### src/rtl/argmax_axis_packer.sv
// Sequential argmax over a class-sum vector; results are queued and streamed out on M00_AXIS.
// Optional macro ARGMAX_SUM_OUT_EN stores the winning sum and places it in tdata[31:16].
module argmax_axis_packer #(
   parameter int CLASS_NUM              = 10,
   parameter int WEIGHT_LENGTH          = 7,
   parameter int C_M00_AXIS_TDATA_WIDTH = 64,
   parameter int FIFO_DEPTH             = 4,
   parameter int IDX_WIDTH              = (CLASS_NUM > 1) ? $clog2(CLASS_NUM) : 1
) (
   input  logic                                  m00_axis_aclk,
   input  logic                                  m00_axis_aresetn,
   input  logic                                  sum_valid,
   output logic                                  sum_ready,
   input  logic [CLASS_NUM*WEIGHT_LENGTH-1:0]    class_sums,
   input  logic                                  sum_last,
   input  logic                                  m00_axis_tready,
   output logic                                  m00_axis_tvalid,
   output logic [C_M00_AXIS_TDATA_WIDTH-1:0]     m00_axis_tdata,
   output logic [C_M00_AXIS_TDATA_WIDTH/8-1:0]   m00_axis_tkeep,
   output logic [C_M00_AXIS_TDATA_WIDTH/8-1:0]   m00_axis_tstrb,
   output logic                                  m00_axis_tlast
);

   localparam int PTR_W  = (FIFO_DEPTH > 1) ? $clog2(FIFO_DEPTH) : 1;
   localparam int KEEP_W = C_M00_AXIS_TDATA_WIDTH / 8;
`ifdef ARGMAX_SUM_OUT_EN
   localparam int ENTRY_W = 1 + IDX_WIDTH + WEIGHT_LENGTH;
`else
   localparam int ENTRY_W = 1 + IDX_WIDTH;
`endif

   typedef enum logic [1:0] {IDLE = 2'd0, SCAN = 2'd1, PUSH = 2'd2} state_t;

   function automatic logic [15:0] sext16(input logic [WEIGHT_LENGTH-1:0] v);
      return 16'($signed(v));
   endfunction

   state_t                               state_q;
   logic                                 sum_ready_q;
   logic [CLASS_NUM*WEIGHT_LENGTH-1:0]   sums_q;
   logic                                 last_q;
   logic [IDX_WIDTH-1:0]                 scan_idx_q;
   logic [IDX_WIDTH-1:0]                 best_idx_q;
   logic [WEIGHT_LENGTH-1:0]             best_sum_q;

   logic [ENTRY_W-1:0]                   mem_q [FIFO_DEPTH];
   logic [PTR_W:0]                       wr_ptr_q;
   logic [PTR_W:0]                       rd_ptr_q;

   logic                                 full_s;
   logic                                 empty_s;
   logic                                 push_s;
   logic                                 pop_s;
   logic [WEIGHT_LENGTH-1:0]             cur_sum_s;
   logic [ENTRY_W-1:0]                   push_entry_s;
   logic [ENTRY_W-1:0]                   rd_entry_s;
   logic [C_M00_AXIS_TDATA_WIDTH-1:0]    tdata_s;

   // The extra pointer MSB separates full from empty when the index bits match.
   assign full_s  = (wr_ptr_q[PTR_W] != rd_ptr_q[PTR_W]) &&
                    (wr_ptr_q[PTR_W-1:0] == rd_ptr_q[PTR_W-1:0]);
   assign empty_s = (wr_ptr_q == rd_ptr_q);
   assign push_s  = (state_q == PUSH) && !full_s;
   assign pop_s   = !empty_s && m00_axis_tready;

   // Unscanned sums are shifted down so the next candidate is always in the low slot.
   assign cur_sum_s  = sums_q[WEIGHT_LENGTH-1:0];
   assign rd_entry_s = mem_q[rd_ptr_q[PTR_W-1:0]];
`ifdef ARGMAX_SUM_OUT_EN
   assign push_entry_s = {last_q, best_idx_q, best_sum_q};
`else
   assign push_entry_s = {last_q, best_idx_q};
`endif

   // Scan controller: accept, walk classes with strict-greater compare, push result.
   always_ff @(posedge m00_axis_aclk or negedge m00_axis_aresetn) begin
      if (!m00_axis_aresetn) begin
         state_q     <= IDLE;
         sum_ready_q <= 1'b0;
         sums_q      <= '0;
         last_q      <= 1'b0;
         scan_idx_q  <= '0;
         best_idx_q  <= '0;
         best_sum_q  <= '0;
      end else begin
         case (state_q)
            IDLE: begin
               if (sum_valid && sum_ready_q) begin
                  sums_q      <= class_sums >> WEIGHT_LENGTH;
                  last_q      <= sum_last;
                  best_idx_q  <= '0;
                  best_sum_q  <= class_sums[WEIGHT_LENGTH-1:0];
                  scan_idx_q  <= IDX_WIDTH'(1);
                  sum_ready_q <= 1'b0;
                  state_q     <= (CLASS_NUM == 1) ? PUSH : SCAN;
               end else begin
                  sum_ready_q <= 1'b1;
               end
            end
            SCAN: begin
               if ($signed(cur_sum_s) > $signed(best_sum_q)) begin
                  best_idx_q <= scan_idx_q;
                  best_sum_q <= cur_sum_s;
               end else begin
                  best_idx_q <= best_idx_q;
               end
               sums_q     <= sums_q >> WEIGHT_LENGTH;
               scan_idx_q <= scan_idx_q + IDX_WIDTH'(1);
               if (scan_idx_q == IDX_WIDTH'(CLASS_NUM - 1)) begin
                  state_q <= PUSH;
               end else begin
                  state_q <= SCAN;
               end
            end
            PUSH: begin
               if (!full_s) begin
                  state_q     <= IDLE;
                  sum_ready_q <= 1'b1;
               end else begin
                  state_q <= PUSH;
               end
            end
            default: begin
               state_q     <= IDLE;
               sum_ready_q <= 1'b0;
            end
         endcase
      end
   end

   // Result FIFO storage and pointers; no bypass, so a push shows up one cycle later.
   always_ff @(posedge m00_axis_aclk or negedge m00_axis_aresetn) begin
      if (!m00_axis_aresetn) begin
         for (int k = 0; k < FIFO_DEPTH; k++) begin
            mem_q[k] <= '0;
         end
         wr_ptr_q <= '0;
         rd_ptr_q <= '0;
      end else begin
         if (push_s) begin
            mem_q[wr_ptr_q[PTR_W-1:0]] <= push_entry_s;
            wr_ptr_q                   <= wr_ptr_q + (PTR_W+1)'(1);
         end
         if (pop_s) begin
            rd_ptr_q <= rd_ptr_q + (PTR_W+1)'(1);
         end
      end
   end

   // Output word formatting from the FIFO head.
   always_comb begin
      tdata_s = '0;
      if (!empty_s) begin
         tdata_s[15:0] = 16'(rd_entry_s[ENTRY_W-2 -: IDX_WIDTH]);
`ifdef ARGMAX_SUM_OUT_EN
         tdata_s[31:16] = sext16(rd_entry_s[WEIGHT_LENGTH-1:0]);
`endif
      end else begin
         tdata_s = '0;
      end
   end

   assign sum_ready       = sum_ready_q;
   assign m00_axis_tvalid = !empty_s;
   assign m00_axis_tdata  = tdata_s;
   assign m00_axis_tlast  = !empty_s && rd_entry_s[ENTRY_W-1];
   assign m00_axis_tkeep  = {KEEP_W{!empty_s}};
   assign m00_axis_tstrb  = {KEEP_W{!empty_s}};

endmodule

### config.mk
export PLATFORM = ihp-sg13g2
export DESIGN_NAME = argmax_axis_packer
export DESIGN_NICKNAME = d
export VERILOG_FILES = /design/src/rtl/argmax_axis_packer.sv
export SDC_FILE = /design/constraint.sdc
export NUM_CORES = 1
export LEC_CHECK = 0
export BUFFER_PORTS_ARGS = -buffer_cell sg13g2_buf_4
export CAP_MARGIN = 20
export CORE_ASPECT_RATIO = 1.4
export CORE_MARGIN = 20
export CORE_UTILIZATION = 40
export DETAILED_ROUTE_END_ITERATION = 7
export GPL_ROUTABILITY_DRIVEN = 0
export PLACE_DENSITY = 0.73
export SKIP_LAST_GASP = 1
export SLEW_MARGIN = 20
export SYNTH_ARGS = -nofsm -noshare
export SYNTH_HDL_FRONTEND = slang
export SYNTH_SLANG_ARGS = --single-unit
### constraint.sdc
create_clock -name m00_axis_aclk -period 1.4 [get_ports m00_axis_aclk]
set_clock_uncertainty 0.1 [all_clocks]
set_input_delay 0.35 -clock m00_axis_aclk [delete_from_list [all_inputs] [get_ports m00_axis_aclk]]
set_output_delay 0.35 -clock m00_axis_aclk [all_outputs]
set_load 0.02 [all_outputs]
======== After elaboration in Yosys (flattened, before gate mapping) ========
Cells that the tools add are included.
word-level totals
  output and inout port bits .............. 83
  bits in registers ....................... 115
  input port bits ......................... 75
  word-level logic and storage cells ...... 70
cells by class
  $add $sub $neg .......................... 3
  reduce and logical (&&, ||, !) cells .... 14
  $lt $le $gt $ge ......................... 4
  mux-type cells .......................... 24
  equal/unequal tests ..................... 9
  bitwise logic cells ..................... 3
operator list
  cell                                                 number
  one-hot mux 70 bit (2 select lines)                  1
  2-to-1 mux 70 bit                                    1
  bitwise mux 20 bit                                   1
  2-to-1 mux 4 bit                                     4
  one-hot mux 4 bit (2 select lines)                   2
  2-to-1 mux 5 bit                                     3
  2-to-1 mux 7 bit                                     2
  one-hot mux 7 bit (2 select lines)                   1
  binary-select mux 5 bit (select 2 bit)               1
  demux 5 bit (select 2 bit)                           1
  > comparator 7 bit                                   1
  adder 3 x 1 -> 3 bit (second input constant)         2
  >= comparator 3 bit (second input constant)          2
  logical AND 1 bit                                    6
  2-to-1 mux 2 bit                                     3
  inequality test 2 bit (second input constant)        3
  inverter 2 -> 3 bit                                  2
  one-hot mux 2 bit (3 select lines)                   1
  AND reduction 2 bit                                  3
  adder 4 x 1 -> 4 bit (second input constant)         1
  == test 4 bit (second input constant)                1
  == test 3 bit                                        1
  < comparator 3 x 1 -> 1 bit (second input constant)  1
  one-hot mux 1 bit (3 select lines)                   1
  10 further kinds                                     12

======== Logic depth before layout (Yosys ltp) ========
Gate-level depths: netlist of the first run.
  depth in word-level cells ............... 6
  depth in mapped cells ................... 7
  gate-level depth less buffers ........... 6

======== Worst setup path before layout of the first run ========
Ideal clock, no wire load.
  path kind ............................... register -> output
  start ................................... register wr_ptr_q[0]
  end ..................................... output port m00_axis_tdata[0]
  data arrival time ....................... 1.010 ns
  buffers on the path ..................... 1
  data required time ...................... 0.950 ns
  setup slack ............................. -0.060 ns
  cell stages (with the launch flop) ...... 6
  cell sequence ........................... dfrbpq_1 buf_16 xor2_1 nor2_1 nand2_1 and2_1
on the way
  word-level cells in the longest chain between the ends .. 2
RTL lines
  item                    line  text
  from (decl)             47    logic [PTR_W:0] wr_ptr_q;
  from (signal assigned)  142   wr_ptr_q <= wr_ptr_q + (PTR_W+1)'(1);
  == test 3 bit           62    assign empty_s = (wr_ptr_q == rd_ptr_q);
  2-to-1 mux 4 bit        153   if (!empty_s) begin
  to (decl)               18    output logic [C_M00_AXIS_TDATA_WIDTH-1:0] m00_axis_tdata,
Every way passes these cells.

======== Final worst setup path of the first run ========
  start ................................... register wr_ptr_q[1]
  end ..................................... output port m00_axis_tstrb[0]
on the way
  word-level cells in the longest chain between the ends .. 2
RTL lines
  item             line  text
  == test 3 bit    62
  zero test 1 bit  168   assign m00_axis_tstrb = {KEEP_W{!empty_s}};
  to (decl)        20    output logic [C_M00_AXIS_TDATA_WIDTH/8-1:0] m00_axis_tstrb,
Every way passes these cells.

==> results summary, run 1 <==
The tool flagged a number of max-cap violations equal to 0. At the worst endpoint, the required time is 0.95 ns. The detailed-placement wirelength estimate came out at 16.83 mm.

The starting density of the core is 40.87%. Sequential cells were found to cover 52.01% of the synthesized design area. The number of rows created at floorplan came out at 49. The number of hold-slack violations in the final timing report is 0. Using the TritonRoute via totals, the vias-per-cell ratio works out to 5.655.

The leakage power of the design is 857.6 nW. The overall fraction of global-route tracks in use is 6.938%. In the final routing, the length of wire on Metal2 measures 11.76 mm.

The routed design uses 8.271 mm of Metal3 wire. The checks that failed: fanout limit, setup timing. The number of diodes added for antenna fixing came out at 0. The tree is rooted in a buf_8. The run finished, with violations left. The wire length of the first global-routing pass is 31.31 mm. For this run, design rule violations remaining after detail routing come to 0.

Once detail routing completed, the nets flagged for antenna violations numbered 0. Setup repair after global routing could not meet its margin everywhere. The number of max-slew violations in the final report was 0. The area share of the leading cell type in the synthesized netlist came out at 52.01%.

Internal power comes to 10.16 mW. The sequential share of power came out at 46.0%. The clock tree from TritonCTS is built.

The number of vias after detailed routing came out at 4332. The Metal4 routed wirelength is 279 um. The total routed wirelength is 20.31 mm. By instance count, the leading cell after synthesis is dfrbpq_1. The most used flip-flop cell after synthesis is dfrbpq_1. The clock sink count came out at 108.

In this run the register-to-register setup slack is -0.01 ns. The cell area after synthesis came out at 0.01017 sq mm. Buffers inserted to repair hold after CTS numbered 0.

The clock-pin slew on the worst setup and hold paths is 0.03 ns. The worst path uses 111.2% of the clock period. The number of buffers added by the clock tree synthesis step came out at 17.

The number of max-fanout violations in the final report is 1. The largest fanout on the critical path is 7. The clock insertion delay at the later pin of the skew report came out at 0.30 ns. The total power after layout is 13.93 mW. The via count of the first global-routing pass came to 4514. The total number of tap cells is 0. The first detailed-routing pass ran for 4 iterations. The path class of the tightest hold or removal check is in -> reg. The total of endpoints with negative setup slack in the final report came out at 28. In this run the top signal layer used is Metal4.

The worst pin sits at a relative slew slack of 90.46%. The number of violations reported at the end of detailed-routing iteration 0 is 176. In this run the count of I/O pins placed on the die edge is 158.

The average detailed-routed wire length per instance came out at 26.51 um. The height of the chip is 228.7 um. The number of buffers inserted by port buffering is 97. The number of antenna violations at the first check in global routing came to 0. The final net count is 839.

The post-synthesis register bit count came out at 108. By area the synthesized netlist is led by dfrbpq_1, buf_1, mux2_1, o21ai_1, and2_1. The average size of a mapped cell came out at 16.90 sq um. The full die area came out at 0.03997 sq mm. The die is 174.8 um wide. The core area came out at 0.02489 sq mm. By count the netlist is led by dfrbpq_1, buf_1, o21ai_1. The slew at the pin closest to its max-slew limit came out at 0.2393 ns.

The cell type with the highest aggregate area in the netlist is dfrbpq_1. The maximum clock rate is 642.2 MHz. The number of warnings issued by yosys came out at 1. Cells with a size suffix above 1 make up 23.37% of the layout. The number of different library cells used by synthesis comes to 35. The post-synthesis to final-layout area growth is 26.52%. The switching component of the power is 3.763 mW.

The ratio of total power to cell area came out at 1082 mW/mm^2. The class of the most critical setup path is reg -> out. Subtracting the final worst setup slack from the clock period gives 1.557 ns.

The cell count after synthesis came out at 602. The clock network accounts for 18.3% of the total power. The maximum clock path buffer count is 2. The aggregate global routing overflow came out at 0. Per report_power, the combinational group accounts for 35.7% of the total.

The largest net degree at the start of global routing came out at 17. The net switching share of the total power is 27.02%. IR analysis of the VDD net gives a maximum drop of 17.19 mV.

The setup slack of the critical path after layout came out at -0.1572 ns. The kind of end point of the critical path is an output port. CTS built an H-tree with a depth of 4. Before CTS, the worst setup slack after placement is -0.01826 ns.

The data arrival time at the worst-slack endpoint came out at 1.11 ns. The worst setup path is launched from a flip-flop.
[state kept, by name (all words and copies together) (netlist names)]
name / flops
sums_q: 63
mem_q: 20
scan_idx_q: 4
state_q: 2
best_idx_q: 4
best_sum_q: 7
rd_ptr_q: 3
last_q: 1
sum_ready: 1
wr_ptr_q: 3
[power by group through the flow]
| stage | Sequential, mW | Combinational, mW | Clock, mW |
|---|---|---|---|
| detailed placement | 6.43 | 4.63 | 0 |
| global placement | 6.40 | 4.49 | 0 |
| CTS | 6.40 | 4.87 | 2.60 |
| floorplan | 6.25 | 3.30 | 0 |
| global route | 6.50 | 5.45 | 2.71 |
| finish | 6.41 | 4.97 | 2.55 |
[through the flow]
step	hold WS [ns]	instances	instance area (sq um)	util [%]	setup TNS (ns)
3_3_place_gp	0.1724	729	11810	47.44	0
5_1_grt	0.1095	766	12870	51.71	-5.380
6_report	0.1302	766	12870	51.71	-2.839
2_1_floorplan	0.1623	661	10610	-	0
3_5_place_dp	0.1778	729	11810	47.44	-0.07372
4_1_cts	0.1199	756	12710	51.05	-3.506
[logic make-up after synthesis]
logic type             after synthesis  synth area share, %
AND/OR/NAND/NOR                    178                15.14
AO/OA/AOI/OAI                      135                12.34
buffers and inverters              127                10.36
flip-flops                         108                52.01
multiplexers                        43                8.650
XOR/XNOR                            10                1.427
other                                1              0.07134
[worst max-delay path: stages, from the launching register on]
cell and delay, ns:
dfrbpq_2 0.18, xor2_1 0.12, nor2_2 0.09, nand2_2 0.12
buf_8 0.12, buf_2 0.08, buf_4 0.09
[area by class of cell]
cell class	instances	area [sq um]
inverters	16	96.16
multi-input cells	366	3837
clock buffers	17	749.3
clock inverters	4	21.77
tie cells	60	435.5
flip-flops and latches	108	5302
fillers	1334	12020
repair buffers	195	2429
[worst paths after layout]
| check | startpoint | to | cells past startpoint |
|---|---|---|---|
| setup reg to reg | sums_q[0]$_DFFE_PN0P_ | best_sum_q[5]$_DFFE_PN0P_ | 8 |
| setup / recovery | wr_ptr_q[1]$_DFFE_PN0P_ | m00_axis_tstrb[0] | 6 |
| min in group asynchronous | m00_axis_aresetn | sums_q[51]$_DFFE_PN0P_ | 1 |
| hold reg to reg | sums_q[19]$_DFFE_PN0P_ | sums_q[19]$_DFFE_PN0P_ | 2 |
| max in group asynchronous | m00_axis_aresetn | sums_q[41]$_DFFE_PN0P_ | 3 |
| hold / removal | class_sums[67] | sums_q[60]$_DFFE_PN0P_ | 3 |
[placed cells by master, fill, tap and decap left out, drive strengths merged]
master  netlist  routed
mux4          5       5
xor2          3       3
nand3b        2       2
nand4         3       3
or3           2       2
nor3          7       7
nand2b       11      11
inv          16      20
a21oi        56      56
buf         111     212
a221oi        3       3
nor4          1       1
tielo         1      60
nor2         12      12
mux2         38      38
a22oi         8       8
or2           2       2
xnor2         7       7
and2         65      65
o21ai        68      68
dfrbpq      108     108
nor2b         1       1
nand2        68      68
nand3         4       4
[layer usage]
layer / vias up / track usage, %
Metal5: - / 0
Metal4: 0 / 0
Metal3: 63 / 9.994
Metal2: 1967 / 18.90
Metal1: 2302 / -
[timing repair]
item / in CTS / in global routing
pin swaps: 3 / 13
endpoints found under the hold margin: 0 / 0
resized for setup: 14 / 16
endpoints found under the setup margin: 28 / 54
setup buffers: 6 / 12
No activity file was read; power rests on OpenSTA's default activity.
==> inputs of run 2 (changes only) <==
ABC_AREA = 1   (was unset)
==> results summary, run 2 <==
The net switching share of the total power came out at 30.25% (+3.2 points). The detailed-placement wirelength estimate was 16.19 mm (-3.8%). The kind of end point of the critical path is an output port. The internal cell power came out at 10.55 mW (+3.8%). The height of the chip is 229.5 um (+0.36%). The average detailed-routed wire length per instance was 23.49 um (-11%).

The number of rows created at floorplan came out at 49 (unchanged). The largest net degree at the start of global routing was 17 (unchanged). The largest fanout on the critical path is 8 (+1).

The switching component of the power is 4.577 mW (+22%). The number of hold-slack violations in the final timing report was 0 (unchanged). On the critical path the largest part of the delay comes from buffers and inverters. The ratio of total power to cell area came out at 1162 mW/mm^2 (+7.4%). The largest registers in the layout are sums_q: 63 flops, mem_q: 20 flops, best_sum_q: 7 flops.

The setup slack of the critical path after layout is -0.1196 ns (+0.03761 ns). The cell count after synthesis came out at 694 (+15%). After synthesis, the most frequently instantiated cells are o21ai_1, nand2_1, dfrbpq_1. The number of max-fanout violations in the final report came out at 1 (unchanged).

The x dimension of the die came out at 175.4 um (+0.33%). The number of buffers added by the clock tree synthesis step is 17 (unchanged). The total number of tap cells is 0 (unchanged). The longest individual stage delay on the worst path is 0.21 ns (+0.03 ns). The cell area after synthesis came out at 0.01026 sq mm (+0.87%). The slew at the pin closest to its max-slew limit is 0.2383 ns (-0.001007 ns). The final design area excluding fillers came out at 0.01302 sq mm (+1.2%). The post-synthesis register bit count came out at 108 (unchanged). The number of maximum-capacitance constraint violations came out at 0 (unchanged). The fill cell instance count of the final layout is 1415 (+6.1%). The number of antenna violations at the first check in global routing came out at 0 (unchanged).

The total cell area at the placement stage was 0.01200 sq mm (+1.6%). The number of vias per cell came out at 5.294 (-6.4%). Of all cell types, the one taking the most synthesized area is dfrbpq_1. The post-layout minimum cycle time is 1.520 ns (-0.03761 ns). The worst max-slew margin expressed relative to the limit came out at 90.50% (about the same). The wire length of the first global-routing pass came out at 31.18 mm (-0.43%). The final hold slack came to 0.1237 ns (-0.006498 ns). Ranked by total cell area, the synthesized netlist is headed by dfrbpq_1, o21ai_1, nand2_1, buf_1, nand2b_1.

The signal on the critical path passes through xnor2_1 > nand2_2 > nor2_2 > inv_4 > buf_8 > buf_4. The number of buffers inserted by port buffering is 97 (unchanged). The total of hold buffers inserted after clock tree synthesis is 0 (unchanged). The checks that failed: fanout limit, setup timing. The number of max-slew violations in the final report came out at 0 (unchanged).

The number of violations reported at the end of detailed-routing iteration 0 is 166 (-5.7%). The average size of a mapped cell was 14.79 sq um (-12%). The setup path with the least slack is of type reg -> out.

STA classifies the critical path startpoint as a flip-flop. In the layout the commonest cells are o21ai_1, nand2_1, dfrbpq_1, buf_4, buf_1. Relative to the synthesized area, the layout overhead comes to 26.89%. TritonCTS built the clock tree. The area share of the leading cell type in the synthesized netlist came out at 51.56% (-0.45 points). The share of the cycle needed by the critical path after routing is 108.5% (-2.7 points). The overall fraction of global-route tracks in use is 6.773% (-0.16 points). The starting density of the core came out at 41.08% (+0.21 points). The flip-flop count of the largest register, all copies and words added was 63 (unchanged).

The number of warnings issued by yosys was 1 (unchanged). The level count of the clock H-tree came to 4 (unchanged). The fraction of layout instances using a drive strength above 1 is 21.78% (-1.6 points). The part of the power in combinational logic came to 38.6% (+2.9 points).

The post-detailed-route DRC marker count came to 0 (unchanged). The flow ran to the end, but the final reports show violations. The maximum VDD drop is 18.71 mV (+8.9%). The post-route antenna net violation count came out at 0 (unchanged). The final net count is 936 (+12%). The number of iterations in the first detailed-routing pass came to 4 (unchanged). The number of distinct library cells after synthesis was 25 (-29%).

CTS placed an instance of buf_8 at the clock tree root. The maximum clock path buffer count was 2 (unchanged). The clock insertion delay at the later pin of the skew report was 0.30 ns (about the same). The clock network fraction of total power came out at 17.1% (-1.2 points). Counting flops per register, the top entry is sums_q. The number of diodes added for antenna fixing is 0 (unchanged). The leakage power of the design came out at 840.7 nW (-2.0%). Among all flip-flop cells after synthesis, the most frequent one is dfrbpq_1. Setup repair after global routing could not meet its margin everywhere.

The sequential-to-total area share from yosys stat was 51.56% (-0.45 points). The via count of the first global-routing pass is 4720 (+4.6%). The data required time of the critical path is 0.95 ns (about the same). The clock-pin slew on the worst setup and hold paths was 0.03 ns (about the same). Leaving out fill and tap cells, the most frequent cell in the layout is o21ai_1. The aggregate global routing overflow is 0 (unchanged). The core area came out at 0.02498 sq mm (+0.36%).

The total buffers and inverters traversed by the critical path came out at 3 (unchanged). For this design, the slowest cell found on the critical path is dfrbpq_2. In the post-synthesis netlist, the cell with the most instances is o21ai_1. The sequential share of power is 44.3% (-1.7 points). The maximum clock rate came out at 658.1 MHz (+2.5%). The data arrival time at the worst-slack endpoint was 1.07 ns (-0.04 ns). The path class of the tightest hold or removal check is in -> reg. The number of I/O pins is 158 (unchanged). The total routed wirelength was 20.28 mm (-0.15%). The clock sink count came to 108 (unchanged). The total of endpoints with negative setup slack in the final report is 22 (-21%). The full die area came out at 0.04025 sq mm (+0.70%).

The number of vias after detailed routing is 4569 (+5.5%).
[run 2: changes by cell type after synthesis, sizes merged, moves of 37 or more]
| cell | delta |
|---|---|
| mux2 | -37 |
| a21oi | -40 |
| o21ai | +84 |
| and2 | -65 |
| nand2 | +67 |
| nand2b | +45 |
[run 2: metrics by stage]
step	util [%]	worst slack, ns	instances	setup TNS [ns]	power [mW]
6_report	52.12	-0.1196	863	-2.521	15.13
5_1_grt	52.12	-0.2154	863	-4.573	16.04
4_1_cts	51.34	-0.09203	850	-1.531	14.86
3_5_place_dp	48.02	0.07932	826	0	12.14
3_3_place_gp	47.96	0.09886	824	0	12.04
2_1_floorplan	-	0.08465	753	0	10.45
[run 2: final cells by class]
class	instances	area, sq um	share of cell area (%)
Clock buffer	17	749.3	5.755
Clock inverter	4	21.77	0.1672
Inverter	44	268.5	2.062
Multi-Input combinational cell	427	3765	28.91
Sequential cell	108	5296	40.67
Tie cell	60	435.5	3.344
Timing Repair Buffer	203	2486	19.09
[run 2: cells by family after synthesis]
family | after synthesis | share of synthesized area, %
muxes | 1 | 0.1768
AOI/OAI and AO/OA | 174 | 15.68
xor gates and xnor gates | 8 | 1.132
and+or+nand+nor | 244 | 19.52
other | 1 | 0.07072
buffers and inverters | 158 | 11.86
DFF | 108 | 51.56
[run 2: worst min-delay path: stages]
cell	delay, ns
buf_4	0.06
nand2b_1	0.03
o21ai_1	0.04
[run 2: timing repair]
action | in CTS | in global routing
resized for setup | 10 | 15
pin swaps | 1 | 4
setup buffers | 3 | 13
endpoints found under the setup margin | 22 | 30
[run 2: per-layer routing]
layer / up-vias / GRT usage (%) / share of wire (%) / routed length [um]
Metal1: 2542 / - / - / -
Metal3: 36 / 10.63 / 44 / 8875
Metal2: 1991 / 17.28 / 55 / 11220
Metal5: - / 0 / 0 / 0
Metal4: 0 / 0 / 0.88 / 178
[run 2: path summary, 6_finish.rpt]
path	from	end	slack, ns	cells past startpoint
worst max-delay path	rd_ptr_q[0]$_DFFE_PN0P_	m00_axis_tstrb[4]	-0.12	6
worst min-delay path	class_sums[69]	sums_q[62]$_DFFE_PN0P_	0.12	3
worst max register to register	sums_q[4]$_DFFE_PN0P_	best_sum_q[1]$_DFFE_PN0P_	0.13	13
worst min register to register	sums_q[7]$_DFFE_PN0P_	sums_q[7]$_DFFE_PN0P_	0.18	2
max in group asynchronous	m00_axis_aresetn	mem_q[10]$_DFFE_PN0P_	0.54	4
min in group asynchronous	m00_axis_aresetn	sums_q[14]$_DFFE_PN0P_	0.25	2
[run 2: power groups by stage]
| stage | clock network (mW) | logic, mW | registers [mW] |
|---|---|---|---|
| 4_1_cts | 2.64 | 5.52 | 6.71 |
| 3_3_place_gp | 0 | 5.32 | 6.71 |
| 3_5_place_dp | 0 | 5.41 | 6.73 |
| 6_report | 2.59 | 5.84 | 6.70 |
| 5_1_grt | 2.73 | 6.50 | 6.81 |
| 2_1_floorplan | 0 | 3.89 | 6.56 |
==> inputs of run 3 (changes only) <==
CORE_UTILIZATION = 36   (was 40)
PLACE_DENSITY = 0.67   (was 0.73)
SLEW_MARGIN = 30   (was 20)
==> results summary, run 3 (synthesis gave the netlist of run 2 again) <==
The flow ran to the end, but the final reports show violations. The checks that failed: fanout limit, setup timing. The total power after layout came out at 16.21 mW (+7.2%). The number of cells traversed by the worst register-to-register path was 8 (-5). Counting flops per register, the top entry is sums_q.

The number of I/O pins was 158 (unchanged). The total number of tap cells was 0 (unchanged). The placed instance count is 828 (+0.24%).

The total of hold buffers inserted after clock tree synthesis is 0 (unchanged). The sort of element at the start of the critical path is a flip-flop. The number of hold-slack violations in the final timing report is 0 (unchanged). The total routed wirelength was 21.14 mm (+4.3%). The non-filler instance count after layout came out at 870 (+0.81%). The number of rows created at floorplan came to 52 (+6.1%). The flip-flop count of the largest register, all copies and words added came out at 63 (unchanged).

The wire length on Metal2 came out at 11.63 mm (+3.6%). The total of endpoints with negative setup slack in the final report was 22 (unchanged). The via count of the first global-routing pass came out at 4895 (+3.7%). The clock sink count was 108 (unchanged).

The final hold slack is 0.1223 ns (-0.001409 ns). The number of iterations in the first detailed-routing pass is 4 (unchanged). The largest fanout on the critical path came out at 7 (-1).

The slew at the pin closest to its max-slew limit is 0.2419 ns (+0.003564 ns). The overall fraction of global-route tracks in use is 6.456% (-0.32 points). The number of max-fanout violations in the final report was 1 (unchanged).

The maximum VDD drop came out at 15.04 mV (-20%). TritonCTS built the clock tree. The worst max-slew margin expressed relative to the limit came out at 90.35% (-0.14 points). The core area was 0.02793 sq mm (+12%). The number of buffers inserted by port buffering came to 97 (unchanged). The post-detailed-route DRC marker count came out at 0 (unchanged).

The number of vias per cell came out at 5.330 (+0.67%). The level count of the clock H-tree is 4 (unchanged). The data required time of the critical path was 0.95 ns (about the same). The number of antenna violations at the first check in global routing is 0 (unchanged).

The number of diodes added for antenna fixing is 0 (unchanged). The maximum clock rate was 647.8 MHz (-1.6%). The detailed router used layers up to and including Metal4. Setup repair after global routing could not meet its margin everywhere. The largest net degree at the start of global routing is 17 (unchanged).

The data arrival time at the worst-slack endpoint came out at 1.09 ns (+0.02 ns). The ratio of total power to cell area is 1195 mW/mm^2 (+2.9%). The wire length on Metal3 is 9.121 mm (+2.8%). The clock insertion delay at the later pin of the skew report came out at 0.30 ns (about the same). The detailed-placement wirelength estimate came out at 16.66 mm (+2.9%).

The share of the cycle needed by the critical path after routing came to 110.3% (+1.7 points). The top cell types in the final layout, fill and taps aside, are o21ai_1, nand2_1, dfrbpq_1, buf_1, buf_4. Compared with the post-synthesis result, the final layout area differs by 32.18%. The number of maximum-capacitance constraint violations came out at 0 (unchanged). The post-layout minimum cycle time is 1.544 ns (+0.02407 ns). The full die area is 0.04380 sq mm (+8.8%).

The aggregate global routing overflow is 0 (unchanged). The final net count came out at 943 (+0.75%). The setup slack of the critical path after layout is -0.1437 ns (-0.02407 ns).

In the final layout, the registers with the most flip-flops are sums_q: 63 flops, mem_q: 20 flops, best_sum_q: 7 flops. The Metal4 routed wirelength is 386 um (+120%). The worst setup path is of the reg -> out kind. The fraction of layout instances using a drive strength above 1 is 21.49% (-0.29 points). The leakage power of the design came out at 1004 nW (+19%). The worst setup path is captured at an output port. The starting density of the core was 36.75% (-4.3 points). The post-route antenna net violation count is 0 (unchanged).

The clock-pin slew on the worst setup and hold paths came out at 0.03 ns (about the same). The maximum clock path buffer count came to 2 (unchanged). The most common cell after layout, fill and taps aside is o21ai_1. The class of the worst hold path is in -> reg. The average detailed-routed wire length per instance is 24.30 um (+3.4%). The height of the chip came out at 239.8 um (+4.5%). Clock tree synthesis selected as its root buffer the cell buf_8. The number of vias after detailed routing came out at 4637 (+1.5%). The wire length of the first global-routing pass is 32.28 mm (+3.5%).

The x dimension of the die is 182.7 um (+4.2%). The number of buffers added by the clock tree synthesis step is 17 (unchanged). The number of violations reported at the end of detailed-routing iteration 0 came to 206 (+24%). The hold path depth is 3 (unchanged). The number of max-slew violations in the final report is 0 (unchanged).
-- run 3: cell types whose count changed in the layout (fill, tap and decap cells not counted), sizes merged --
cell | previous run | this run
buf | 220 | 227
-- run 3: layout make-up --
class / count / area [sq um]
flip-flops and latches: 108 / 5302
clock buffers: 17 / 749.3
clock inverters: 4 / 21.77
tie cells: 60 / 435.5
inverters: 44 / 275.8
multi-input cells: 427 / 3765
fillers: 1617 / 14360
repair buffers: 210 / 3016
-- run 3: stage by stage --
stage	TNS, ns	worst slack (ns)	utilization (%)	instance area, sq um
2_1_floorplan	0	0.08465	-	10690
3_3_place_gp	0	0.09024	43.05	12020
3_5_place_dp	0	0.03328	43.08	12030
4_1_cts	-2.406	-0.1090	47.71	13320
5_1_grt	-4.551	-0.2518	48.57	13560
6_report	-2.618	-0.1437	48.57	13560
-- run 3: report_power, final --
part / switching, mW / internal (mW) / total (mW)
Combinational: 3.45 / 3.50 / 6.95
Clock: 0.881 / 1.72 / 2.60
Sequential: 0.462 / 6.20 / 6.66
-- run 3: routing by layer --
layer	global-route usage, %	vias up
Metal1	-	2559
Metal2	16.25	2022
Metal3	10.23	56
Metal4	0	0
Metal5	0	-
-- run 3: worst paths after layout --
check / from / end / slack (ns)
min in group asynchronous: m00_axis_aresetn / sums_q[50]$_DFFE_PN0P_ / 0.19
max in group asynchronous: m00_axis_aresetn / sums_q[35]$_DFFE_PN0P_ / 0.61
max: rd_ptr_q[0]$_DFFE_PN0P_ / m00_axis_tdata[0] / -0.14
min reg2reg: wr_ptr_q[2]$_DFFE_PN0P_ / wr_ptr_q[2]$_DFFE_PN0P_ / 0.18
max reg2reg: rd_ptr_q[2]$_DFFE_PN0P_ / rd_ptr_q[2]$_DFFE_PN0P_ / 0.14
min: class_sums[68] / sums_q[61]$_DFFE_PN0P_ / 0.12
-- run 3: critical path, stage by stage (launching register included) --
cell and delay (ns):
dfrbpq_2 0.20, buf_8 0.09, buf_1 0.07, o21ai_1 0.05, a21oi_1 0.07, a221oi_1 0.06, nor2_1 0.12, buf_4 0.14
-- run 3: repair_timing --
| item | in CTS | in global routing |
|---|---|---|
| pin swaps | 10 | 9 |
| endpoints found under the setup margin | 22 | 53 |
| setup buffers | 15 | 10 |
| gates resized for setup | 45 | 19 |
